$ cat config.mk
export PLATFORM = ihp-sg13g2
export DESIGN_NAME = data_mem_arbiter_flat
export DESIGN_NICKNAME = d
export VERILOG_FILES = /design/src/rtl/data_mem_arbiter_pkg.sv /design/src/rtl/data_mem_arbiter_if.sv /design/src/rtl/data_mem_arbiter_rr_arb.sv /design/src/rtl/data_mem_arbiter.sv /design/src/flat_wrapper.sv
export SDC_FILE = /design/constraint.sdc
export NUM_CORES = 1
export LEC_CHECK = 0
export BUFFER_PORTS_ARGS = -buffer_cell sg13g2_buf_2
export CAP_MARGIN = 15
export CORE_UTILIZATION = 40
export CTS_CLUSTER_DIAMETER = 200
export DETAILED_ROUTE_END_ITERATION = 16
export PLACE_DENSITY_LB_ADDON = 0.3
export SLEW_MARGIN = 20
export SYNTH_ARGS = -nofsm -noshare
export SYNTH_HDL_FRONTEND = slang
export SYNTH_SLANG_ARGS = --single-unit
$ cat constraint.sdc
create_clock -name clk -period 3.36 [get_ports clk]
set_clock_uncertainty 0.1 [all_clocks]
set_input_delay 1.008 -clock clk [delete_from_list [all_inputs] [get_ports clk]]
set_output_delay 1.008 -clock clk [all_outputs]
set_load 0.01 [all_outputs]
$ cat src/rtl/data_mem_arbiter_pkg.sv
// dmem_pkg: shared types and helpers for the data memory arbiter.
// Holds the FSM encoding, RV32I width codes and the legality check.
package dmem_pkg;

  typedef enum logic [1:0] {
    S_IDLE   = 2'd0,
    S_ACCESS = 2'd1,
    S_RESP   = 2'd2
  } state_e;

  localparam logic [2:0] F3_B  = 3'b000;
  localparam logic [2:0] F3_H  = 3'b001;
  localparam logic [2:0] F3_W  = 3'b010;
  localparam logic [2:0] F3_BU = 3'b100;
  localparam logic [2:0] F3_HU = 3'b101;

  localparam int FUNCT3_LSB = 12;

  function automatic logic dmem_access_legal(
    input logic       we,
    input logic [2:0] funct3,
    input logic [1:0] addr_lo
  );
    logic ok;
    ok = 1'b0;
    unique case (funct3)
      F3_B:    ok = 1'b1;
      F3_H:    ok = !addr_lo[0];
      F3_W:    ok = (addr_lo == 2'b00);
      F3_BU:   ok = !we;
      F3_HU:   ok = !we && !addr_lo[0];
      default: ok = 1'b0;
    endcase
    return ok;
  endfunction

endpackage

$ cat src/rtl/data_mem_arbiter_if.sv
// dmem_req_if: one requester's valid/ready request channel
// plus its single-cycle response pulse.
interface dmem_req_if #(
  parameter int ADDR_W = 32
);
  logic              req_valid;
  logic              req_ready;
  logic              req_we;
  logic [2:0]        req_funct3;
  logic [ADDR_W-1:0] req_addr;
  logic [31:0]       req_wdata;
  logic              rsp_valid;
  logic [31:0]       rsp_rdata;
  logic              rsp_err;

  modport master (
    output req_valid, req_we, req_funct3,
    output req_addr, req_wdata,
    input  req_ready, rsp_valid, rsp_rdata, rsp_err
  );

  modport slave (
    input  req_valid, req_we, req_funct3,
    input  req_addr, req_wdata,
    output req_ready, rsp_valid, rsp_rdata, rsp_err
  );
endinterface

$ cat src/rtl/data_mem_arbiter_rr_arb.sv
// dmem_rr_arb: 2-way round-robin grant.
// On a tie the requester that did not win last time is chosen.
module dmem_rr_arb (
  input  logic [1:0] valid,
  input  logic       last_grant,
  output logic [1:0] grant
);

  // one-hot grant from current requests and previous winner
  always_comb begin
    grant = 2'b00;
    unique case (valid)
      2'b01:   grant = 2'b01;
      2'b10:   grant = 2'b10;
      2'b11:   grant = last_grant ? 2'b01 : 2'b10;
      default: grant = 2'b00;
    endcase
  end

endmodule

$ cat src/rtl/data_mem_arbiter.sv
// data_mem_arbiter: shares Data_Memory between two requesters.
// Each transaction runs accept -> access -> respond, 3 cycles.
module data_mem_arbiter
  import dmem_pkg::*;
#(
  parameter int ADDR_W = 32,
  parameter int DATA_W = 32
) (
  input  logic        clk,
  input  logic        rst,
  dmem_req_if.slave   m0,
  dmem_req_if.slave   m1,
  output logic        mem_read,
  output logic        mem_write,
  output logic [31:0] alu_result,
  output logic [31:0] rs2_data,
  output logic [31:0] instruction,
  input  logic [31:0] data_mem_data
);

  state_e state_q, state_d;

  logic [1:0] valid;
  logic [1:0] grant;
  logic       idle;
  logic       hs;
  logic       sel;
  logic       rsp_fire;

  logic              req_we;
  logic [2:0]        req_f3;
  logic [ADDR_W-1:0] req_addr;
  logic [DATA_W-1:0] req_wdata;

  logic              we_q;
  logic              err_q;
  logic              gnt_q;
  logic              last_grant_q;
  logic [2:0]        f3_q;
  logic [ADDR_W-1:0] addr_q;
  logic [DATA_W-1:0] wdata_q;
  logic [DATA_W-1:0] rdata_q;

  assign valid = {m1.req_valid, m0.req_valid};

  dmem_rr_arb u_arb (
    .valid      (valid),
    .last_grant (last_grant_q),
    .grant      (grant)
  );

  assign idle = (state_q == S_IDLE);
  assign hs   = idle && (grant != 2'b00);
  assign sel  = grant[1];

  assign m0.req_ready = idle && grant[0];
  assign m1.req_ready = idle && grant[1];

  assign req_we    = sel ? m1.req_we     : m0.req_we;
  assign req_f3    = sel ? m1.req_funct3 : m0.req_funct3;
  assign req_addr  = sel ? m1.req_addr   : m0.req_addr;
  assign req_wdata = sel ? m1.req_wdata  : m0.req_wdata;

  // FSM state register
  always_ff @(posedge clk) begin
    if (rst) state_q <= S_IDLE;
    else     state_q <= state_d;
  end

  // next state, memory strobes and response fire
  always_comb begin
    state_d   = state_q;
    mem_read  = 1'b0;
    mem_write = 1'b0;
    rsp_fire  = 1'b0;
    unique case (state_q)
      S_IDLE: begin
        if (hs) state_d = S_ACCESS;
      end
      S_ACCESS: begin
        state_d   = S_RESP;
        mem_read  = !err_q && !we_q;
        mem_write = !err_q && we_q;
      end
      S_RESP: begin
        state_d  = S_IDLE;
        rsp_fire = 1'b1;
      end
      default: state_d = S_IDLE;
    endcase
  end

  // latch the winning request and its legality at accept
  always_ff @(posedge clk) begin
    if (rst) begin
      we_q         <= 1'b0;
      err_q        <= 1'b0;
      gnt_q        <= 1'b0;
      last_grant_q <= 1'b1;
      f3_q         <= 3'b000;
      addr_q       <= '0;
      wdata_q      <= '0;
    end else if (hs) begin
      we_q         <= req_we;
      err_q        <= !dmem_access_legal(req_we, req_f3,
                                         req_addr[1:0]);
      gnt_q        <= sel;
      last_grant_q <= sel;
      f3_q         <= req_f3;
      addr_q       <= req_addr;
      wdata_q      <= req_wdata;
    end
  end

  // capture load data at the end of the access cycle
  always_ff @(posedge clk) begin
    if (rst) begin
      rdata_q <= '0;
    end else if (state_q == S_ACCESS) begin
      rdata_q <= (!we_q && !err_q) ? data_mem_data : '0;
    end
  end

  assign alu_result  = 32'(addr_q);
  assign rs2_data    = 32'(wdata_q);
  assign instruction = 32'(f3_q) << FUNCT3_LSB;

  assign m0.rsp_valid = rsp_fire && !gnt_q;
  assign m1.rsp_valid = rsp_fire && gnt_q;
  assign m0.rsp_rdata = m0.rsp_valid ? 32'(rdata_q) : 32'd0;
  assign m1.rsp_rdata = m1.rsp_valid ? 32'(rdata_q) : 32'd0;
  assign m0.rsp_err   = m0.rsp_valid && err_q;
  assign m1.rsp_err   = m1.rsp_valid && err_q;

endmodule
$ cat src/flat_wrapper.sv
// flat-port wrapper written by rule: the top's interface ports become plain ports
module data_mem_arbiter_flat import dmem_pkg::*;
#(
  parameter int ADDR_W = 32,
  parameter int DATA_W = 32
)
  (clk, rst, mem_read, mem_write, alu_result, rs2_data, instruction, data_mem_data, m0_req_valid, m0_req_we, m0_req_funct3, m0_req_addr, m0_req_wdata, m0_req_ready, m0_rsp_valid, m0_rsp_rdata, m0_rsp_err, m1_req_valid, m1_req_we, m1_req_funct3, m1_req_addr, m1_req_wdata, m1_req_ready, m1_rsp_valid, m1_rsp_rdata, m1_rsp_err);
  dmem_req_if #(.ADDR_W(ADDR_W)) m0_i ();
  dmem_req_if #(.ADDR_W(ADDR_W)) m1_i ();
  input  logic clk;
  input  logic rst;
  output logic mem_read;
  output logic mem_write;
  output logic [31:0] alu_result;
  output logic [31:0] rs2_data;
  output logic [31:0] instruction;
  input  logic [31:0] data_mem_data;
  input wire logic [$bits(m0_i.req_valid)-1:0] m0_req_valid;
  input wire logic [$bits(m0_i.req_we)-1:0] m0_req_we;
  input wire logic [$bits(m0_i.req_funct3)-1:0] m0_req_funct3;
  input wire logic [$bits(m0_i.req_addr)-1:0] m0_req_addr;
  input wire logic [$bits(m0_i.req_wdata)-1:0] m0_req_wdata;
  output wire logic [$bits(m0_i.req_ready)-1:0] m0_req_ready;
  output wire logic [$bits(m0_i.rsp_valid)-1:0] m0_rsp_valid;
  output wire logic [$bits(m0_i.rsp_rdata)-1:0] m0_rsp_rdata;
  output wire logic [$bits(m0_i.rsp_err)-1:0] m0_rsp_err;
  input wire logic [$bits(m1_i.req_valid)-1:0] m1_req_valid;
  input wire logic [$bits(m1_i.req_we)-1:0] m1_req_we;
  input wire logic [$bits(m1_i.req_funct3)-1:0] m1_req_funct3;
  input wire logic [$bits(m1_i.req_addr)-1:0] m1_req_addr;
  input wire logic [$bits(m1_i.req_wdata)-1:0] m1_req_wdata;
  output wire logic [$bits(m1_i.req_ready)-1:0] m1_req_ready;
  output wire logic [$bits(m1_i.rsp_valid)-1:0] m1_rsp_valid;
  output wire logic [$bits(m1_i.rsp_rdata)-1:0] m1_rsp_rdata;
  output wire logic [$bits(m1_i.rsp_err)-1:0] m1_rsp_err;
  assign m0_i.req_valid = m0_req_valid;
  assign m0_i.req_we = m0_req_we;
  assign m0_i.req_funct3 = m0_req_funct3;
  assign m0_i.req_addr = m0_req_addr;
  assign m0_i.req_wdata = m0_req_wdata;
  assign m0_req_ready = m0_i.req_ready;
  assign m0_rsp_valid = m0_i.rsp_valid;
  assign m0_rsp_rdata = m0_i.rsp_rdata;
  assign m0_rsp_err = m0_i.rsp_err;
  assign m1_i.req_valid = m1_req_valid;
  assign m1_i.req_we = m1_req_we;
  assign m1_i.req_funct3 = m1_req_funct3;
  assign m1_i.req_addr = m1_req_addr;
  assign m1_i.req_wdata = m1_req_wdata;
  assign m1_req_ready = m1_i.req_ready;
  assign m1_rsp_valid = m1_i.rsp_valid;
  assign m1_rsp_rdata = m1_i.rsp_rdata;
  assign m1_rsp_err = m1_i.rsp_err;
  data_mem_arbiter #(.ADDR_W(ADDR_W), .DATA_W(DATA_W)) u_core (.clk(clk), .rst(rst), .m0(m0_i), .m1(m1_i), .mem_read(mem_read), .mem_write(mem_write), .alu_result(alu_result), .rs2_data(rs2_data), .instruction(instruction), .data_mem_data(data_mem_data));
endmodule
==> out/results.tsv, run 1 <==
metric	value	unit
measured_slew_at_the_worst_slew_check_pin	0.3944	ns
finalSetupViolCount	0	
timing.max_slew.rel_slack	0.8427	
first_global_vias	6949	
max_cap_violations	0	
finish.cell_count_without_fillers	1251	
nWellTaps	0	
std_cell_rows	43	
synth.ff_latch_count	105	
synth_sequential_area_ratio	0.4579	
fin_crit	2.790	ns
register_to_register_path_depth	11	
buf_inv_stages_crit_path	3	
worst-endpoint-required	2.25	ns
number_of_max_fanout_violations_in_the_final_report	1	
ant_nets	0	
grt_antenna_before_repair	0	
power_leakage	806.2	nW
io_buffer_count	310	
worst_path_largest_cell_delay	0.18	ns
cts_inserted_buffers	17	
clk_pin_slew	0.03	ns
timing.critical_path.cells	buf_2 > nand2_1 > and2_1 > nand2_1 > inv_1 > buf_2	
post_cts_resize_count	0	
min-delay-path-class	reg -> reg	
critical_path_class	in -> out	
first_iter_violations	255	
setup.worst_path.start	m0_req_valid	
route.detailed.vias_per_inst	5.081	
finalMaxSlewViolations	0	
detailed_route_drc_error_count	0	
drtPass1Iterations	4	
power_per_standard_cell_area	223.2	nW/um2
synth_largest_type_area_fraction	0.4579	
synth_cells	787	
min_delay_worst_endpoint	u_core.rs2_data[7]	
die_w	202.6	um
place.gp.congestion	0.6154	
cts_setup_buffers	0	
clockRootBuffer	sg13g2_buf_8	
post_synth.cell_area_avg	14.28	um2
holdPathStages	2	
globalRoute.totalOverflow	0	
clock_latency_reported_for_the_late_side_of_the_worst_skew_pair	0.30	ns
die-height	202.6	um
dp_hpwl	25.95	mm
final.setup.tns	0	ns
hold_path_startpoint	u_core.rs2_data[7]	
nets	1418	
worst_reg2reg_path_startpoint	u_core.last_grant_q	
design.portCount	340	
start_util	0.4138	
r2r_slack	1.35	ns
antenna-diode-count	0	
worstPathArrival	1.68	ns
cts_sink_cnt	105	
run_status	finished, violations left	
layout_cell_share_with_drive_strength_beyond_1	0.2638	
report.power.total	3.472	mW
cts_tree	done	
vias	6356	
peakVddDrop	2527	uV
critical_path_peak_fanout	6	
dp.cells	1227	
synth.lib_cells_used.distinct	23	
grtUsageTotal	0.09912	
clock_path_buffers	2	
timing.final.hold_violations	0	
ctsHtreeMaxLevel	4	
post-route-period-util	0.8302	
post_synth_instance_area	11230	um2
first_pass_grt_wire_length	46.84	mm
violations	fanout limit	
dieArea	41040	um2
cts.hold.buffers_added	0	
worstReg2RegEnd	u_core.rs2_data[25]	
syn2layout_area_growth	38.44	%
max_freq	358.5	MHz
timing.critical_path.slowest_stage_cell	sg13g2_nand2_1	
path_delay_family	simple AND/OR/NAND/NOR gates	
ys_top_cells_by_area	sg13g2_dfrbpq_1 (46%), sg13g2_nor3_1 (11%), sg13g2_and3_1 (7.9%), sg13g2_nor2_1 (6.7%), sg13g2_a21oi_1 (5.8%)	
synth_top_area_cell	sg13g2_dfrbpq_1	
grt_max_degree	17	
drt-total-wl	30.70	mm
ys.warnings.count	1	
post_drt_wl_per_cell	24.54	um
worst_setup_path_start_kind	input pin	
worstSetupEndpointType	primary output	
fp.coreArea	27150	um2
rsz0062_at_grt	false	
## layout by cell type (no fill, tap or decap), drive strengths merged
cell type	instances
a21oi	72
a221oi	1
a22oi	32
and2	67
and3	70
buf	429
dfrbpq	105
inv	80
nand2	4
nand2b	4
nand3	1
nor2	104
nor2b	1
nor3	141
o21ai	5
or2	1
tiehi	105
tielo	29
## cell usage after synthesis, drive strengths merged
library cell / number
nor3: 141
dfrbpq: 105
buf: 104
nor2: 104
inv: 73
a21oi: 72
and3: 70
and2: 67
a22oi: 32
o21ai: 5
nand2: 4
nand2b: 4
a221oi: 1
nand3: 1
nor2b: 1
or2: 1
tiehi: 1
tielo: 1
## worst max path at each step
stage                                to  slack (ns)  cells after the start
floorplan                  m0_req_ready        0.75                      5
global placement    u_core.rs2_data[13]        0.62                     12
detailed placement  u_core.rs2_data[25]        0.51                     12
CTS                        m1_req_ready        0.60                      6
global route           m0_rsp_rdata[26]        0.52                      6
finish                     m1_req_ready        0.57                      6
## layout make-up
type | count | area, um2
clock inverter | 7 | 38.10
sequential | 105 | 5144
clock buffer | 17 | 749.3
tie | 134 | 972.5
multi-input combinational | 503 | 4697
timing repair buffer | 412 | 3554
inverter | 73 | 397.4
fill | 1556 | 11600
## per-stage QoR
step	worst slack, ns	instance area [um2]	hold WS [ns]	utilization
after floorplan	0.7535	12190	0.1885	-
after global placement	0.6171	14770	0.2012	0.5438
after detailed placement	0.5071	14770	0.2050	0.5438
after CTS	0.5954	15550	0.2133	0.5728
after global routing	0.5229	15550	0.2271	0.5728
final	0.5704	15550	0.2128	0.5728
## metal layers
| metal | wire length [um] | share of wire | GRT usage |
|---|---|---|---|
| Metal2 | 15640 | 0.51 | 0.2353 |
| Metal3 | 14670 | 0.48 | 0.1680 |
| Metal4 | 386 | 0.013 | 0 |
| Metal5 | 11 | 0.00036 | 0 |
## flip-flops by register name (all words and copies together) (netlist names)
register             count
u_core.alu_result       32
u_core.err_q             1
u_core.f3_q              3
u_core.gnt_q             1
u_core.last_grant_q      1
u_core.rdata_q          32
u_core.rs2_data         32
u_core.state_q           2
u_core.we_q              1
## tightest hold or removal path, stage by stage, from the launching register on
cell and delay, ns:
sg13g2_dfrbpq_1 0.18, sg13g2_nor2_1 0.06, sg13g2_nor3_1 0.04
## report_power, final
part	internal (mW)	switching [mW]
combinational	0.218	0.285
clock	0.719	0.367
sequential	1.84	0.0461
## kinds of logic (layout without fill, tap and decap cells)
kind of cell           after synthesis  after routing  synth area share
other                                2            134          0.001292
buffers and inverters              177            509            0.1228
AOI/OAI and AO/OA                  110            110           0.09438
DFF                                105            105            0.4579
and+or+nand+nor                    393            393            0.3237
No activity file was read; power rests on OpenSTA's default activity.
==> run 2, diff against run 1 <==
ABC_AREA = 1   (was not set)
clock period = 2.8 ns   (was 3.36 ns; I/O delays follow)
==> run 2 against run 1 <==
Against the previous run: the flow still finishes with violations (fanout limit); largest power group unchanged; via count fell by 9.9%; non-clock buffer count fell by 23; flip-flop and latch count unchanged; hold slack worse by 0.0014 ns; critical endpoint is now m1_rsp_rdata[0].
==> out/results.tsv, run 2 <==
metric	value	unit
wl_metal3	13.44	mm
ctsHtreeMaxLevel	4	
fin_ws	0.5096	ns
timing.critical_path.depth	8	
layout_common_cells	sg13g2_buf_2 (313), sg13g2_a21oi_1 (131), sg13g2_nor2_1 (107)	
synth_mux_area_frac	0	
start_util	0.4083	
synth_largest_type_area_fraction	0.5164	
max_cap_violations	0	
worstReg2RegEnd	u_core.alu_result[24]	
synth.ff_latch_count	105	
die-height	192.8	um
vias	5728	
clk_pin_slew	0.03	ns
grtUsageTotal	0.09790	
timing.critical_path.slowest_stage_cell	sg13g2_dfrbpq_1	
most_numerous_cell_in_the_yosys_netlist	sg13g2_a21oi_1	
worst_setup_path_start_kind	flop	
pre_cts_slack	0.5324	ns
worst-endpoint-required	1.86	ns
highest_layer	Metal4	
cts_tree	done	
post_synth_instance_area	9963	um2
place.gp.congestion	0.6090	
post_synth.cell_area_avg	14.57	um2
power_leakage	706.9	nW
setup.worst_path.end	m1_rsp_rdata[0]	
timing.final.hold_violations	0	
drt-total-wl	28.30	mm
worst_reg2reg_path_startpoint	u_core.last_grant_q	
dieArea	37180	um2
peakVddDrop	3892	uV
std_cell_rows	41	
synth_sequential_area_ratio	0.5164	
area_fraction_in_compound_gates_after_synthesis	0.2175	
timing.critical_path.cells	inv_1 > nand2_1 > nor2b_1 > inv_1 > buf_1 > buf_1 > nor2_1 > buf_2	
nWellTaps	0	
measured_slew_at_the_worst_slew_check_pin	0.2543	ns
detail_route.wirelength.metal2	14.22	mm
violations	fanout limit	
first_iter_violations	302	
die_w	192.8	um
buf_inv_stages_crit_path	5	
fraction_of_the_mapped_netlist_area_in_simple_logic_gates	0.1612	
register_to_register_path_depth	8	
antenna-diode-count	0	
finish.cell_count_without_fillers	1146	
r2r_slack	1.17	ns
critical_path_peak_fanout	8	
dominantRegCellSynth	sg13g2_dfrbpq_1	
clock_latency_reported_for_the_late_side_of_the_worst_skew_pair	0.29	ns
report.power.total	4.072	mW
path_delay_family	buffers and inverters	
ys_top_cells_by_area	sg13g2_dfrbpq_1 (52%), sg13g2_a21oi_1 (12%), sg13g2_nor2_1 (7.8%), sg13g2_nand2_1 (6.3%), sg13g2_o21ai_1 (6.2%)	
critical_path_class	reg -> out	
post_drt_wl_per_cell	24.70	um
drtPass1Iterations	4	
cts_inserted_buffers	17	
synth_cells	684	
finalSetupViolCount	0	
first_global_vias	6011	
finalMaxSlewViolations	0	
run_status	finished, violations left	
min-delay-path-class	reg -> reg	
metal4WireLength	643	um
synth.lib_cells_used.distinct	23	
final.setup.tns	0	ns
worst_path_largest_cell_delay	0.18	ns
post_cts_resize_count	0	
first_pass_grt_wire_length	41.40	mm
detailed_route_drc_error_count	0	
setup.worst_path.start	u_core.state_q[0]	
clock_path_buffers	2	
syn2layout_area_growth	43.89	%
xor_and_xnor_area_share_after_synthesis	0	
fillerInstances	1391	
nets	1313	
grt_antenna_before_repair	0	
timing.max_slew.rel_slack	0.8986	
number_of_max_fanout_violations_in_the_final_report	1	
worstSetupEndpointType	primary output	
synth_top_area_cell	sg13g2_dfrbpq_1	
largest_family_of_logic_cells_by_synthesized_area	compound AO/OA/AOI/OAI gates	
ys.warnings.count	1	
yosys-top-cells-count	sg13g2_a21oi_1 (131), sg13g2_nor2_1 (107), sg13g2_dfrbpq_1 (105), sg13g2_nand2_1 (87), sg13g2_o21ai_1 (68)	
clockRootBuffer	sg13g2_buf_8	
fin_crit	2.290	ns
grt_max_degree	17	
post-route-period-util	0.8180	
ant_nets	0	
worstPathArrival	1.35	ns
route.detailed.vias_per_inst	4.998	
cts_setup_buffers	0	
layout_cell_share_with_drive_strength_beyond_1	0.2949	
globalRoute.totalOverflow	0	
final_common_cell	sg13g2_buf_2	
rsz0062_at_grt	false	
cts_sink_cnt	105	
dp.cells	1122	
design.portCount	340	
io_buffer_count	310	
power_per_standard_cell_area	284.0	nW/um2
dp_hpwl	24.03	mm
max_freq	436.6	MHz
fp.coreArea	24400	um2
cts.hold.buffers_added	0	
## run 2: changes by cell type after synthesis, sizes merged, moves of 21 or more
cell,previous run,this run
nor3,141,2
nand2,4,89
and3,70,0
and2,67,0
o21ai,5,68
a21oi,72,132
inv,73,48
buf,104,83
## run 2: kinds of logic after synthesis
| logic type | count (synthesis) |
|---|---|
| compound gates | 232 |
| buf+inv | 131 |
| flops | 105 |
| other cells | 2 |
| simple gates | 214 |
## run 2: where the power goes
group	switching, mW	internal [mW]	total [mW]
logic	0.316	0.214	0.530
registers	0.0503	2.21	2.26
clock network	0.425	0.862	1.29
total	0.790	3.28	4.07
## run 2: worst min-delay path by stage
| stage | start | endpoint | slack, ns | cells past startpoint |
|---|---|---|---|---|
| floorplan | u_core.gnt_q | u_core.gnt_q | 0.18 | 2 |
| global placement | u_core.f3_q[2] | u_core.f3_q[2] | 0.19 | 2 |
| detailed placement | u_core.f3_q[2] | u_core.f3_q[2] | 0.21 | 2 |
| CTS | u_core.f3_q[2] | u_core.f3_q[2] | 0.22 | 2 |
| global route | u_core.rdata_q[2] | u_core.rdata_q[2] | 0.24 | 2 |
| finish | u_core.f3_q[2] | u_core.f3_q[2] | 0.21 | 2 |
## run 2: layout make-up
cell class	count	area [um2]	share of cell area
flip-flops and latches	105	5144	0.3588
inverters	48	266.7	0.01861
clock inverters	7	38.10	0.002658
repair buffers	389	3391	0.2366
multi-input cells	446	3774	0.2633
tie cells	134	972.5	0.06784
clock buffers	17	749.3	0.05227
## run 2: tightest hold or removal path: stages (launching register included)
cell	delay, ns
sg13g2_dfrbpq_1	0.18
sg13g2_nand2_1	0.04
sg13g2_a21oi_1	0.05
## run 2: metal layers
| layer | global-route usage | vias up |
|---|---|---|
| Metal3 | 0.1646 | 98 |
| Metal5 | 0 | - |
| Metal1 | - | 3097 |
| Metal4 | 0.001439 | 0 |
| Metal2 | 0.2318 | 2533 |
## run 2: through the flow
stage | util | area, um2 | hold WS [ns]
floorplan | - | 10920 | 0.1839
global placement | 0.5553 | 13550 | 0.1942
detailed placement | 0.5553 | 13550 | 0.2111
CTS | 0.5875 | 14340 | 0.2207
global route | 0.5875 | 14340 | 0.2362
finish | 0.5875 | 14340 | 0.2115
